[src/rtl/regfile_pkg.sv]
// Shared widths and the write-buffer entry type for the regfile access controller.
package regfile_pkg;

  localparam int unsigned REG_W    = 32;
  localparam int unsigned ADDR_W   = 5;
  localparam int unsigned NUM_REGS = 32;

  typedef struct packed {
    logic [ADDR_W-1:0] addr;
    logic [REG_W-1:0]  data;
  } wb_entry_t;

endpackage

[src/rtl/regfile_wbuf.sv]
// Ordered write buffer with a two-port youngest-match lookup over all live entries.
module regfile_wbuf
  import regfile_pkg::*;
#(
  parameter int unsigned DEPTH = 4
) (
  input  logic                       clk_i,
  input  logic                       rst_i,
  input  logic                       push_i,
  input  wb_entry_t                  push_entry_i,
  input  logic                       pop_i,
  output wb_entry_t                  head_o,
  output logic                       empty_o,
  output logic                       full_o,
  output logic [$clog2(DEPTH):0]     count_o,
  input  logic [ADDR_W-1:0]          look_a_addr_i,
  input  logic [ADDR_W-1:0]          look_b_addr_i,
  output logic                       hit_a_o,
  output logic [REG_W-1:0]           data_a_o,
  output logic                       hit_b_o,
  output logic [REG_W-1:0]           data_b_o
);

  localparam int unsigned PTR_W = $clog2(DEPTH);
  localparam int unsigned CNT_W = PTR_W + 1;

  wb_entry_t        mem_q [DEPTH];
  logic [PTR_W-1:0] rd_ptr_q, wr_ptr_q;
  logic [CNT_W-1:0] count_q;
  logic [PTR_W-1:0] idx;

  assign empty_o = (count_q == '0);
  assign full_o  = (count_q == CNT_W'(DEPTH));
  assign count_o = count_q;
  assign head_o  = mem_q[rd_ptr_q];

  always_ff @(posedge clk_i) begin
    if (rst_i) begin
      rd_ptr_q <= '0;
      wr_ptr_q <= '0;
      count_q  <= '0;
    end else begin
      if (push_i) wr_ptr_q <= wr_ptr_q + 1'b1;
      if (pop_i)  rd_ptr_q <= rd_ptr_q + 1'b1;
      count_q <= count_q + CNT_W'(push_i) - CNT_W'(pop_i);
    end
  end

  always_ff @(posedge clk_i) begin
    if (push_i) mem_q[wr_ptr_q] <= push_entry_i;
  end

  // Scan oldest to youngest so the last live match wins; the head counts even while popping.
  always_comb begin
    hit_a_o  = 1'b0;
    data_a_o = '0;
    hit_b_o  = 1'b0;
    data_b_o = '0;
    idx      = '0;
    for (int unsigned i = 0; i < DEPTH; i++) begin
      idx = rd_ptr_q + PTR_W'(i);
      if (CNT_W'(i) < count_q) begin
        if (mem_q[idx].addr == look_a_addr_i) begin
          hit_a_o  = 1'b1;
          data_a_o = mem_q[idx].data;
        end
        if (mem_q[idx].addr == look_b_addr_i) begin
          hit_b_o  = 1'b1;
          data_b_o = mem_q[idx].data;
        end
      end
    end
  end

endmodule

[src/rtl/regfile_access_ctrl.sv]
// Regfile initiator: buffered writeback drain plus a 2-stage forwarding operand-read pipeline.
module regfile_access_ctrl
  import regfile_pkg::*;
#(
  parameter int unsigned DEPTH   = 4,
  parameter bit          R0_ZERO = 1'b1
) (
  input  logic                     clock,
  input  logic                     ctrl_reset,
  input  logic                     wb_valid,
  output logic                     wb_ready,
  input  logic [ADDR_W-1:0]        wb_reg,
  input  logic [REG_W-1:0]         wb_data,
  input  logic                     drain_en,
  input  logic                     rd_valid,
  output logic                     rd_ready,
  input  logic [ADDR_W-1:0]        rd_regA,
  input  logic [ADDR_W-1:0]        rd_regB,
  output logic                     op_valid,
  input  logic                     op_ready,
  output logic [REG_W-1:0]         op_a,
  output logic [REG_W-1:0]         op_b,
  output logic                     ctrl_writeEnable,
  output logic [ADDR_W-1:0]        ctrl_writeReg,
  output logic [REG_W-1:0]         data_writeReg,
  output logic [ADDR_W-1:0]        ctrl_readRegA,
  output logic [ADDR_W-1:0]        ctrl_readRegB,
  input  logic [REG_W-1:0]         data_readRegA,
  input  logic [REG_W-1:0]         data_readRegB,
  output logic [$clog2(DEPTH):0]   buf_count
);

  wb_entry_t         head, push_entry;
  logic              buf_empty, buf_full;
  logic              hit_a, hit_b;
  logic [REG_W-1:0]  hdata_a, hdata_b;
  logic              wb_accept, push, rd_accept, advance;

  logic              s1_valid_q, s1_valid_d;
  logic [ADDR_W-1:0] ra_q, ra_d, rb_q, rb_d;
  logic              op_valid_q, op_valid_d;
  logic [REG_W-1:0]  op_a_q, op_a_d, op_b_q, op_b_d;

  assign ctrl_writeEnable = !ctrl_reset && !buf_empty && drain_en;
  assign ctrl_writeReg    = head.addr;
  assign data_writeReg    = head.data;

  assign wb_ready   = !ctrl_reset && (!buf_full || ctrl_writeEnable);
  assign wb_accept  = wb_valid && wb_ready;
  assign push       = wb_accept && !(R0_ZERO && (wb_reg == '0));
  assign push_entry = '{addr: wb_reg, data: wb_data};

  assign advance   = s1_valid_q && (!op_valid_q || op_ready);
  assign rd_ready  = !ctrl_reset && (!s1_valid_q || advance);
  assign rd_accept = rd_valid && rd_ready;

  regfile_wbuf #(.DEPTH(DEPTH)) u_wbuf (
    .clk_i         (clock),
    .rst_i         (ctrl_reset),
    .push_i        (push),
    .push_entry_i  (push_entry),
    .pop_i         (ctrl_writeEnable),
    .head_o        (head),
    .empty_o       (buf_empty),
    .full_o        (buf_full),
    .count_o       (buf_count),
    .look_a_addr_i (ra_q),
    .look_b_addr_i (rb_q),
    .hit_a_o       (hit_a),
    .data_a_o      (hdata_a),
    .hit_b_o       (hit_b),
    .data_b_o      (hdata_b)
  );

  function automatic logic [REG_W-1:0] pick(
    input logic [ADDR_W-1:0] addr,
    input logic              wb_hit,
    input logic              buf_hit,
    input logic [REG_W-1:0]  buf_data,
    input logic [REG_W-1:0]  rf_data
  );
    if (R0_ZERO && (addr == '0)) return '0;
    if (wb_hit)                  return wb_data;
    if (buf_hit)                 return buf_data;
    return rf_data;
  endfunction

  always_comb begin
    s1_valid_d = s1_valid_q;
    ra_d       = ra_q;
    rb_d       = rb_q;
    op_valid_d = op_valid_q;
    op_a_d     = op_a_q;
    op_b_d     = op_b_q;
    if (rd_accept) begin
      s1_valid_d = 1'b1;
      ra_d       = rd_regA;
      rb_d       = rd_regB;
    end else if (advance) begin
      s1_valid_d = 1'b0;
    end
    if (advance) begin
      op_valid_d = 1'b1;
      op_a_d     = pick(ra_q, wb_accept && (wb_reg == ra_q), hit_a, hdata_a, data_readRegA);
      op_b_d     = pick(rb_q, wb_accept && (wb_reg == rb_q), hit_b, hdata_b, data_readRegB);
    end else if (op_ready) begin
      op_valid_d = 1'b0;
    end
  end

  always_ff @(posedge clock) begin
    if (ctrl_reset) begin
      s1_valid_q <= 1'b0;
      ra_q       <= '0;
      rb_q       <= '0;
      op_valid_q <= 1'b0;
      op_a_q     <= '0;
      op_b_q     <= '0;
    end else begin
      s1_valid_q <= s1_valid_d;
      ra_q       <= ra_d;
      rb_q       <= rb_d;
      op_valid_q <= op_valid_d;
      op_a_q     <= op_a_d;
      op_b_q     <= op_b_d;
    end
  end

  assign ctrl_readRegA = ra_q;
  assign ctrl_readRegB = rb_q;
  assign op_valid      = op_valid_q;
  assign op_a          = op_a_q;
  assign op_b          = op_b_q;

endmodule
[config.mk]
export PLATFORM = asap7
export DESIGN_NAME = regfile_access_ctrl
export DESIGN_NICKNAME = d
export VERILOG_FILES = /design/src/rtl/regfile_pkg.sv /design/src/rtl/regfile_wbuf.sv /design/src/rtl/regfile_access_ctrl.sv
export SDC_FILE = /design/constraint.sdc
export NUM_CORES = 1
export LEC_CHECK = 0
export ABC_AREA = 1
export BUFFER_PORTS_ARGS = -buffer_cell BUFx4_ASAP7_75t_R
export CORE_MARGIN = 1
export CORE_UTILIZATION = 50
export CORNER = WC
export CTS_CLUSTER_SIZE = 24
export DETAILED_ROUTE_END_ITERATION = 6
export PLACE_DENSITY = 0.71
export SYNTH_ARGS = -nofsm -noshare
export SYNTH_HDL_FRONTEND = slang
export SYNTH_SLANG_ARGS = --single-unit
[constraint.sdc]
# times in ps, capacitances in fF
create_clock -name clock -period 1370 [get_ports clock]
set_clock_uncertainty 20 [all_clocks]
set_input_delay 0 -clock clock [delete_from_list [all_inputs] [get_ports clock]]
set_output_delay 0 -clock clock [all_outputs]
set_load 0.5 [all_outputs]
==> results of run 1 <==
sequential cells by signal, summed over array words and instances (netlist names), named ones only:
name / count
ctrl_readRegB: 5
op_valid: 1
u_wbuf.rd_ptr_q: 2
op_a: 32
ctrl_readRegA: 5
u_wbuf.count_o: 3
u_wbuf.mem_q: 148
op_b: 32
u_wbuf.wr_ptr_q: 2
s1_valid_q: 1
power by group:
part	switching, mW	internal [mW]	leakage [nW]
Sequential	0.0558	0.227	693
Clock	0.0657	0.0908	168
Combinational	0.504	0.391	3890
logic make-up (layout without fill, tap and decap cells):
group,after synthesis,count (layout),synth area share
fa+ha+maj,1,1,0.000631
compound gates,1115,1115,0.361
buf+inv,485,1035,0.0948
simple gates,1089,1089,0.323
xor+xnor,21,21,0.0104
flops,233,233,0.210
metrics by stage:
step | hold WS [ps] | setup slack [ps] | cell area, um2 | utilization
3_5_place_dp | 29.9 | 296 | 338 | 0.531
6_report | 4.56 | 173 | 382 | 0.599
3_3_place_gp | 29.3 | 326 | 338 | 0.531
5_1_grt | 0.457 | 154 | 382 | 0.599
2_1_floorplan | -7.28 | 759 | 323 | -
4_1_cts | 0.584 | 232 | 382 | 0.599
worst max-delay path: stages, from the launching register on:
cell	delay [ps]
DFFHQNx3	162
BUFx5	119
NAND2x1	71
INVx1	28
NOR2x1	30
OAI21x1	20
NAND2x1	29
NOR2x1	34
NAND3x2	55
BUFx2	134
INVx3	145
AOI21x1	51
NAND2x1	26
AOI21x1	30
OAI21x1	20
BUFx2	34
NAND2x1	15
BUFx2	40
AOI21x1	13
BUFx2	36
path summary, 6_finish.rpt:
path	slack, ps	cells after the start	to
hold / removal	5	5	u_wbuf.rd_ptr_q[1]
hold reg to reg	83	3	op_b[24]
setup / recovery	173	19	op_b[0]
setup reg to reg	173	19	op_b[0]
routing by layer:
layer | share of wire | wire (um)
M7 | 0 | 0
M6 | 0 | 0
M5 | 0.040 | 401
M4 | 0.12 | 1240
M3 | 0.51 | 5020
M2 | 0.33 | 3250
area by class of cell:
cell class	instances	area [um2]
well taps	233	6.79
clock inverters	5	0.758
multi-input cells	2226	225
clock buffers	25	7.28
inverters	237	10.8
flip-flops and latches	233	68.0
fillers	3325	256
repair buffers	768	63.4
cell usage after synthesis, types with 2 or more instances:
library cell / instances / area share
NAND2x2: 4 / 0.0018
AO21x1: 425 / 0.12
AND3x1: 20 / 0.0054
AOI21x1: 237 / 0.086
OR3x1: 3 / 0.00081
OA21x2: 139 / 0.044
AND5x1: 4 / 0.0014
DFFHQNx1: 233 / 0.21
OA22x2: 32 / 0.014
NOR3x1: 35 / 0.017
INVx1: 230 / 0.031
INVx2: 5 / 0.00090
NAND2x1: 509 / 0.14
NOR2x2: 2 / 0.00090
NAND3x2: 4 / 0.0036
XOR2x2: 20 / 0.0099
AOI22x1: 3 / 0.0014
BUFx4f: 3 / 0.0011
OR2x2: 3 / 0.00081
OAI22x1: 5 / 0.0023
AND2x2: 83 / 0.022
INVx3: 2 / 0.00045
NAND3x1: 68 / 0.034
BUFx2: 185 / 0.042
NOR2x1: 352 / 0.095
BUFx6f: 15 / 0.0068
BUFx3: 43 / 0.012
OAI21x1: 273 / 0.099
what timing repair did:
item,CTS,global route
setup buffers,0,0
hold buffers,486,0
endpoints found under the hold margin,232,0
==> out/qor.csv, run 1 <==
metric,value,unit
CTS tree,done,
WS Path Type,reg2reg,
row cnt,93,
DRC,0,
initial core utilization,0.507,
Crit. End Element,register,
cell area after synthesis,323,um2
Pwr Total,1.34,mW
asr flop ratio synth,0,
drt via density,7.77,
grt ovf,0,
Crit path required time,1471,ps
outcome,"complete, no violations",
clk slew on worst S/H paths,24,ps
Reg-to-Reg Start,u_wbuf.rd_ptr_q[0],
Slew Limit Fails,0,
die footprint,752,um2
final wirelength,9910,um
Yosys reg bits,233,
Crit. Startpoint,u_wbuf.rd_ptr_q[0],
GPL Wtd Cong,0.603,
"most common cell after layout, fill and taps aside",BUFx2,
Resized cells post-CTS,0,
grt M4 use,0.0305,
register area share after synthesis,0.210,
Max Freq,836,MHz
core box area,637,um2
Die W,27.4,um
TritonCTS buffer count,17,
number of diodes,0,
Slew @ Worst Pin,300,ps
GRT M3 Usage,0.335,
Tmin final,1197,ps
non-filler instance count after layout,3727,
Critical Path AT,1297,ps
Leak Pwr,4750,nW
Worst setup SP type,register,
Clock Tree Buf Depth,3,
placed cells,3211,
gr usage total,0.154,
Total Nets Final,3601,
most frequent cells in the layout,"BUFx2 (517), NAND2x1 (509), AO21x1 (425)",
via count,29000,
"Most Used Layer, Global Route",M2,
H-tree lvl count,1,
Initial DRT Pass Iterations,4,
Worst slew margin,0.0624,
Hold Fails Final Rpt,0,
Syn Inst Count,2944,
fin crit share,0.873,
synthesis-to-layout area growth,18.1,%
Power Density,3510,mW/mm2
Main synth FF type,DFFHQNx1,
M2 Use GR,0.340,
chip height,27.4,um
RSZ-0062 raised after global routing,false,
Yosys cell types,35,
wire per inst,2.66,um
Worst Hold Class,in2reg,
clk sinks,233,
yosys warns,1,
Ports,235,
Skew-Pair Late Insertion Delay,130,ps
crit path max fanout,72,
Post-Syn Area per Cell,0.110,um2
number of global-route vias before repair,26900,
largest net degree at the start of global routing,83,
first-pass GRT wire length,14800,um
antenna-violating nets left,0,
# setup viols final,0,
Iter 0 DRT Violations,568,
share of layout cells above drive strength 1,0.316,
dpl hpwl,6430,um
Clock Tree Root,BUFx8,
syn_nets,3062,
Setup TNS Final,0,ps
hold wc startpoint,drain_en,
IO Port Bufs,234,
# Max-Cap Violations,0,
peak supply drop,1680,uV
(Power assumes the default switching activity.)
==> run 2: changes to the inputs <==
CAP_MARGIN = 20   (was unset)
PLACE_DENSITY = unset   (was 0.71)
PLACE_DENSITY_LB_ADDON = 0.25   (was unset)
==> run 2 against run 1 <==
Effect of this change: count of clock-buffer cells in the layout rose by 2; worst setup slack lost 46 ps; total power shrank 0.75%; die area did not move; routed wire length fell by 0.73%; critical path depth decreased by 2; clock power about the same; register-to-register slack worse by 46 ps; critical path type unchanged.
==> out/qor.csv, run 2 (synthesized netlist as in run 1, its figures left out) <==
metric,value,unit
first-pass GRT wire length,14600,um
Worst setup SP type,register,
M2 Use GR,0.338,
final wirelength,9830,um
via count,28500,
largest net degree at the start of global routing,78,
GRT M3 Usage,0.330,
Skew-Pair Late Insertion Delay,128,ps
placed cells,3213,
gr usage total,0.153,
drt via density,7.74,
TritonCTS buffer count,17,
Power Density,3510,mW/mm2
die footprint,752,um2
most frequent cells in the layout,"NAND2x1 (509), BUFx2 (476), AO21x1 (425)",
row cnt,93,
crit path max fanout,60,
# Max-Cap Violations,0,
Initial DRT Pass Iterations,6,
Total Nets Final,3563,
Reg2Reg Setup Slack,127,ps
share of layout cells above drive strength 1,0.308,
Largest register FFs,148,
peak supply drop,1510,uV
Clock Tree Buf Depth,3,
Tmin final,1243,ps
Worst Reg-to-Reg Cells,17,
wire per inst,2.67,um
WS Path Type,reg2reg,
hold wc startpoint,wb_data[1],
core box area,637,um2
Worst Hold Class,in2reg,
Reg-to-Reg Start,u_wbuf.rd_ptr_q[0],
IO Port Bufs,234,
Iter 0 DRT Violations,517,
RSZ-0062 raised after global routing,false,
dpl hpwl,6530,um
fin crit share,0.907,
Max Freq,805,MHz
Crit. End Element,register,
Critical Path AT,1325,ps
Critical R2R Capture,op_a[30],
"Most Used Layer, Global Route",M2,
synthesis-to-layout area growth,17.1,%
antenna-violating nets left,0,
clk sinks,233,
Hold EP,u_wbuf.mem_q[2][1],
Crit path required time,1452,ps
routed length on M4,1060,um
number of global-route vias before repair,26200,
Clock Tree Root,BUFx8,
Worst slew margin,0.0531,
non-filler instance count after layout,3687,
Setup TNS Final,0,ps
Slew Limit Fails,0,
Leak Pwr,4690,nW
hold path depth,5,
Ports,235,
DRT M2 WL,3370,um
Hold Fails Final Rpt,0,
Largest Register,u_wbuf.mem_q,
DRC,0,
CTS tree,done,
H-tree lvl count,1,
clk slew on worst S/H paths,23,ps
grt ovf,0,
GPL Wtd Cong,0.612,
"most common cell after layout, fill and taps aside",NAND2x1,
Die W,27.4,um
Slew @ Worst Pin,303,ps
number of diodes,0,
# setup viols final,0,
M3 WL,4960,um
chip height,27.4,um
initial core utilization,0.507,
outcome,"complete, no violations",
grt M4 use,0.0302,
[run 2: worst max-delay path by stage]
stage / to / slack (ps) / startpoint
6_report: op_a[30] / 127 / u_wbuf.rd_ptr_q[0]
5_1_grt: op_a[30] / 116 / u_wbuf.rd_ptr_q[1]
4_1_cts: op_a[30] / 169 / u_wbuf.rd_ptr_q[0]
3_5_place_dp: op_a[24] / 243 / u_wbuf.rd_ptr_q[0]
3_3_place_gp: op_a[16] / 261 / u_wbuf.rd_ptr_q[0]
2_1_floorplan: op_a[10] / 759 / u_wbuf.rd_ptr_q[1]
[run 2: critical path, cell delays in order (launching register included)]
cell,delay (ps)
DFFHQNx3,192
BUFx5,113
NAND2x1,72
OAI21x1,45
NAND2x1,43
NAND2x1,31
XOR2x2,57
NOR3x1,94
NAND2x1,149
BUFx2,129
OA21x2,60
AOI21x1,17
OAI21x1,20
BUFx2,30
NAND2x1,12
BUFx2,34
AOI21x1,17
BUFx2,35
[run 2: cell type report]
type / instances / area [um2]
flip-flops and latches: 233 / 68.0
inverters: 237 / 10.8
fillers: 3456 / 259
clock buffers: 27 / 7.68
well taps: 233 / 6.79
repair buffers: 730 / 60.6
multi-input cells: 2226 / 225
clock inverters: 1 / 0.102
[run 2: metal layers]
layer | up-vias | share of wire
M4 | 327 | 0.11
M1 | 10700 | -
M5 | 0 | 0.045
M2 | 15400 | 0.34
M7 | - | 0
M3 | 2152 | 0.50
M6 | 0 | 0
[run 2: repair_timing]
action / CTS / global route
hold buffers: 445 / 1
endpoints found under the hold margin: 233 / 1
setup buffers: 0 / 0
gates resized for setup: 0 / 0
[run 2: report_power, final]
| part | switching [mW] | internal [mW] | total (mW) |
|---|---|---|---|
| Combinational | 0.502 | 0.385 | 0.891 |
| Clock | 0.0620 | 0.0935 | 0.156 |
| Sequential | 0.0548 | 0.227 | 0.283 |
| Total | 0.619 | 0.706 | 1.33 |
[run 2: stage by stage]
step	total power, mW	utilization	hold WS, ps	instance area [um2]	worst slack, ps
6_report	1.33	0.594	3.46	379	127
4_1_cts	1.32	0.594	0.00289	379	169
5_1_grt	1.37	0.594	1.15	379	116
3_5_place_dp	1.13	0.531	31.3	338	243
2_1_floorplan	1.00	-	-7.28	323	759
3_3_place_gp	1.12	0.531	31.2	338	261
==> run 3: changes to the inputs <==
CELL_PAD_IN_SITES_DETAIL_PLACEMENT = 1   (was unset)
CELL_PAD_IN_SITES_GLOBAL_PLACEMENT = 1   (was unset)
==> run 3 against run 2 <==
Effect of this change: fmax up 5.5%; global-route usage up 1.5 points; total power down 0.36%; core utilization up 0.46 points; clock power down 13%; routed wire length up 9.9%.
==> out/qor.csv, run 3 (synthesized netlist as in run 1, its figures left out) <==
metric,value,unit
Max Freq,849,MHz
Leak Pwr,4770,nW
Storage cell area,68.0,um2
placed cells,3216,
Clock Tree Buf Depth,3,
IO Port Bufs,234,
grt ovf,0,
synthesis-to-layout area growth,18.0,%
peak supply drop,1310,uV
area occupied by multi-input gates,225,um2
CP peak stage delay,187,ps
clk slew on worst S/H paths,22,ps
wire per inst,2.89,um
H-tree lvl count,1,
number of global-route vias before repair,27900,
Worst Hold Class,in2reg,
"most common cell after layout, fill and taps aside",BUFx2,
first-pass GRT wire length,16100,um
Power Density,3470,mW/mm2
largest net degree at the start of global routing,85,
GPL Wtd Cong,0.586,
Worst slew margin,0.0395,
Initial DRT Pass Iterations,4,
outcome,"complete, no violations",
Critical Path AT,1273,ps
most frequent cells in the layout,"BUFx2 (533), NAND2x1 (509), AO21x1 (425)",
Slew @ Worst Pin,307,ps
Setup TNS Final,0,ps
Bufs and invs on worst path,7,
non-filler instance count after layout,3744,
Crit path required time,1465,ps
row cnt,93,
Largest register FFs,148,
TritonCTS buffer count,17,
antenna-violating nets left,0,
CTS tree,done,
WS Path Type,reg2reg,
Ports,235,
Clock Tree Root,BUFx8,
# setup viols final,0,
chip height,27.4,um
Tmin final,1178,ps
Slew Limit Fails,0,
Hold Fails Final Rpt,0,
Resized cells post-CTS,0,
crit path cell chain,BUFx6f > NAND2x1 > INVx1 > NOR2x1 > OAI21x1 > NAND2x1 > NOR2x1 > NAND3x2 > BUFx2 > INVx3 > AOI21x1 > NAND2x1 > AOI21x1 > OAI21x1 > BUFx2 > NAND2x1 > BUFx2 > AOI21x1 > BUFx2,
hold buffer count at CTS,500,
gr usage total,0.168,
DRC,0,
Skew-Pair Late Insertion Delay,126,ps
Total Nets Final,3620,
CP max stage cell,DFFHQNx3,
Crit. End Element,register,
fill count,5163,
final wirelength,10800,um
# Max-Cap Violations,0,
Die W,27.4,um
Largest Register,u_wbuf.mem_q,
"delay-heaviest family, CP",buffers and inverters,
fin crit share,0.860,
initial core utilization,0.507,
clk sinks,233,
share of layout cells above drive strength 1,0.319,
dpl hpwl,6970,um
Worst setup SP type,register,
drt via density,7.78,
core box area,637,um2
number of diodes,0,
via count,29100,
RSZ-0062 raised after global routing,false,
die footprint,752,um2
Iter 0 DRT Violations,468,
postcts setup bufs,0,
crit path max fanout,84,
## run 3: changes by cell type in the layout (fill, tap and decap cells not counted), sizes merged
cell,before,now
BUF,757,814
## run 3: area by class of cell
class,count,area share
Timing Repair Buffer,787,0.170
Clock inverter,1,0.000191
Inverter,237,0.0282
Tap cell,233,0.0178
Sequential cell,233,0.178
Clock buffer,27,0.0168
Multi-Input combinational cell,2226,0.589
## run 3: stage by stage
step	instance area, um2	setup slack [ps]	hold WS, ps	utilization	power, mW
2_1_floorplan	323	759	-7.28	-	1.00
3_3_place_gp	339	326	30.4	0.531	1.12
3_5_place_dp	339	298	30.6	0.531	1.13
4_1_cts	382	232	0.230	0.599	1.31
5_1_grt	382	162	2.29	0.599	1.37
6_report	382	192	5.58	0.599	1.32
## run 3: worst register-to-register path, delay by kind of cell, from the launching register on
family | cells | stage delay [ps]
flops | 1 | 187
compound gates | 5 | 134
buf+inv | 7 | 487
simple gates | 7 | 342
## run 3: report_power, final
group	switching (mW)	internal [mW]	total, mW	leakage, nW
Sequential	0.0543	0.228	0.282	693
Combinational	0.514	0.389	0.907	3940
Clock	0.0606	0.0746	0.135	135
Total	0.629	0.691	1.32	4770
## run 3: path summary, 6_finish.rpt
| kind | from | to | slack (ps) | depth (start not counted) |
|---|---|---|---|---|
| setup reg to reg | u_wbuf.rd_ptr_q[0] | op_b[13] | 192 | 19 |
| hold reg to reg | u_wbuf.mem_q[3][24] | u_wbuf.mem_q[3][24] | 84 | 2 |
| setup / recovery | u_wbuf.rd_ptr_q[0] | op_b[13] | 192 | 19 |
| hold / removal | ctrl_reset | op_b[25] | 6 | 4 |
## run 3: per-layer routing
metal / part of all wire / GRT usage / vias up / routed length (um)
M3: 0.51 / 0.371 / 2002 / 5550
M7: 0.0010 / 0.00125 / - / 11
M2: 0.34 / 0.370 / 16100 / 3650
M1: - / - / 10800 / -
M5: 0.028 / 0.0314 / 4 / 307
M6: 0 / 0 / 4 / 0
M4: 0.12 / 0.0379 / 253 / 1290
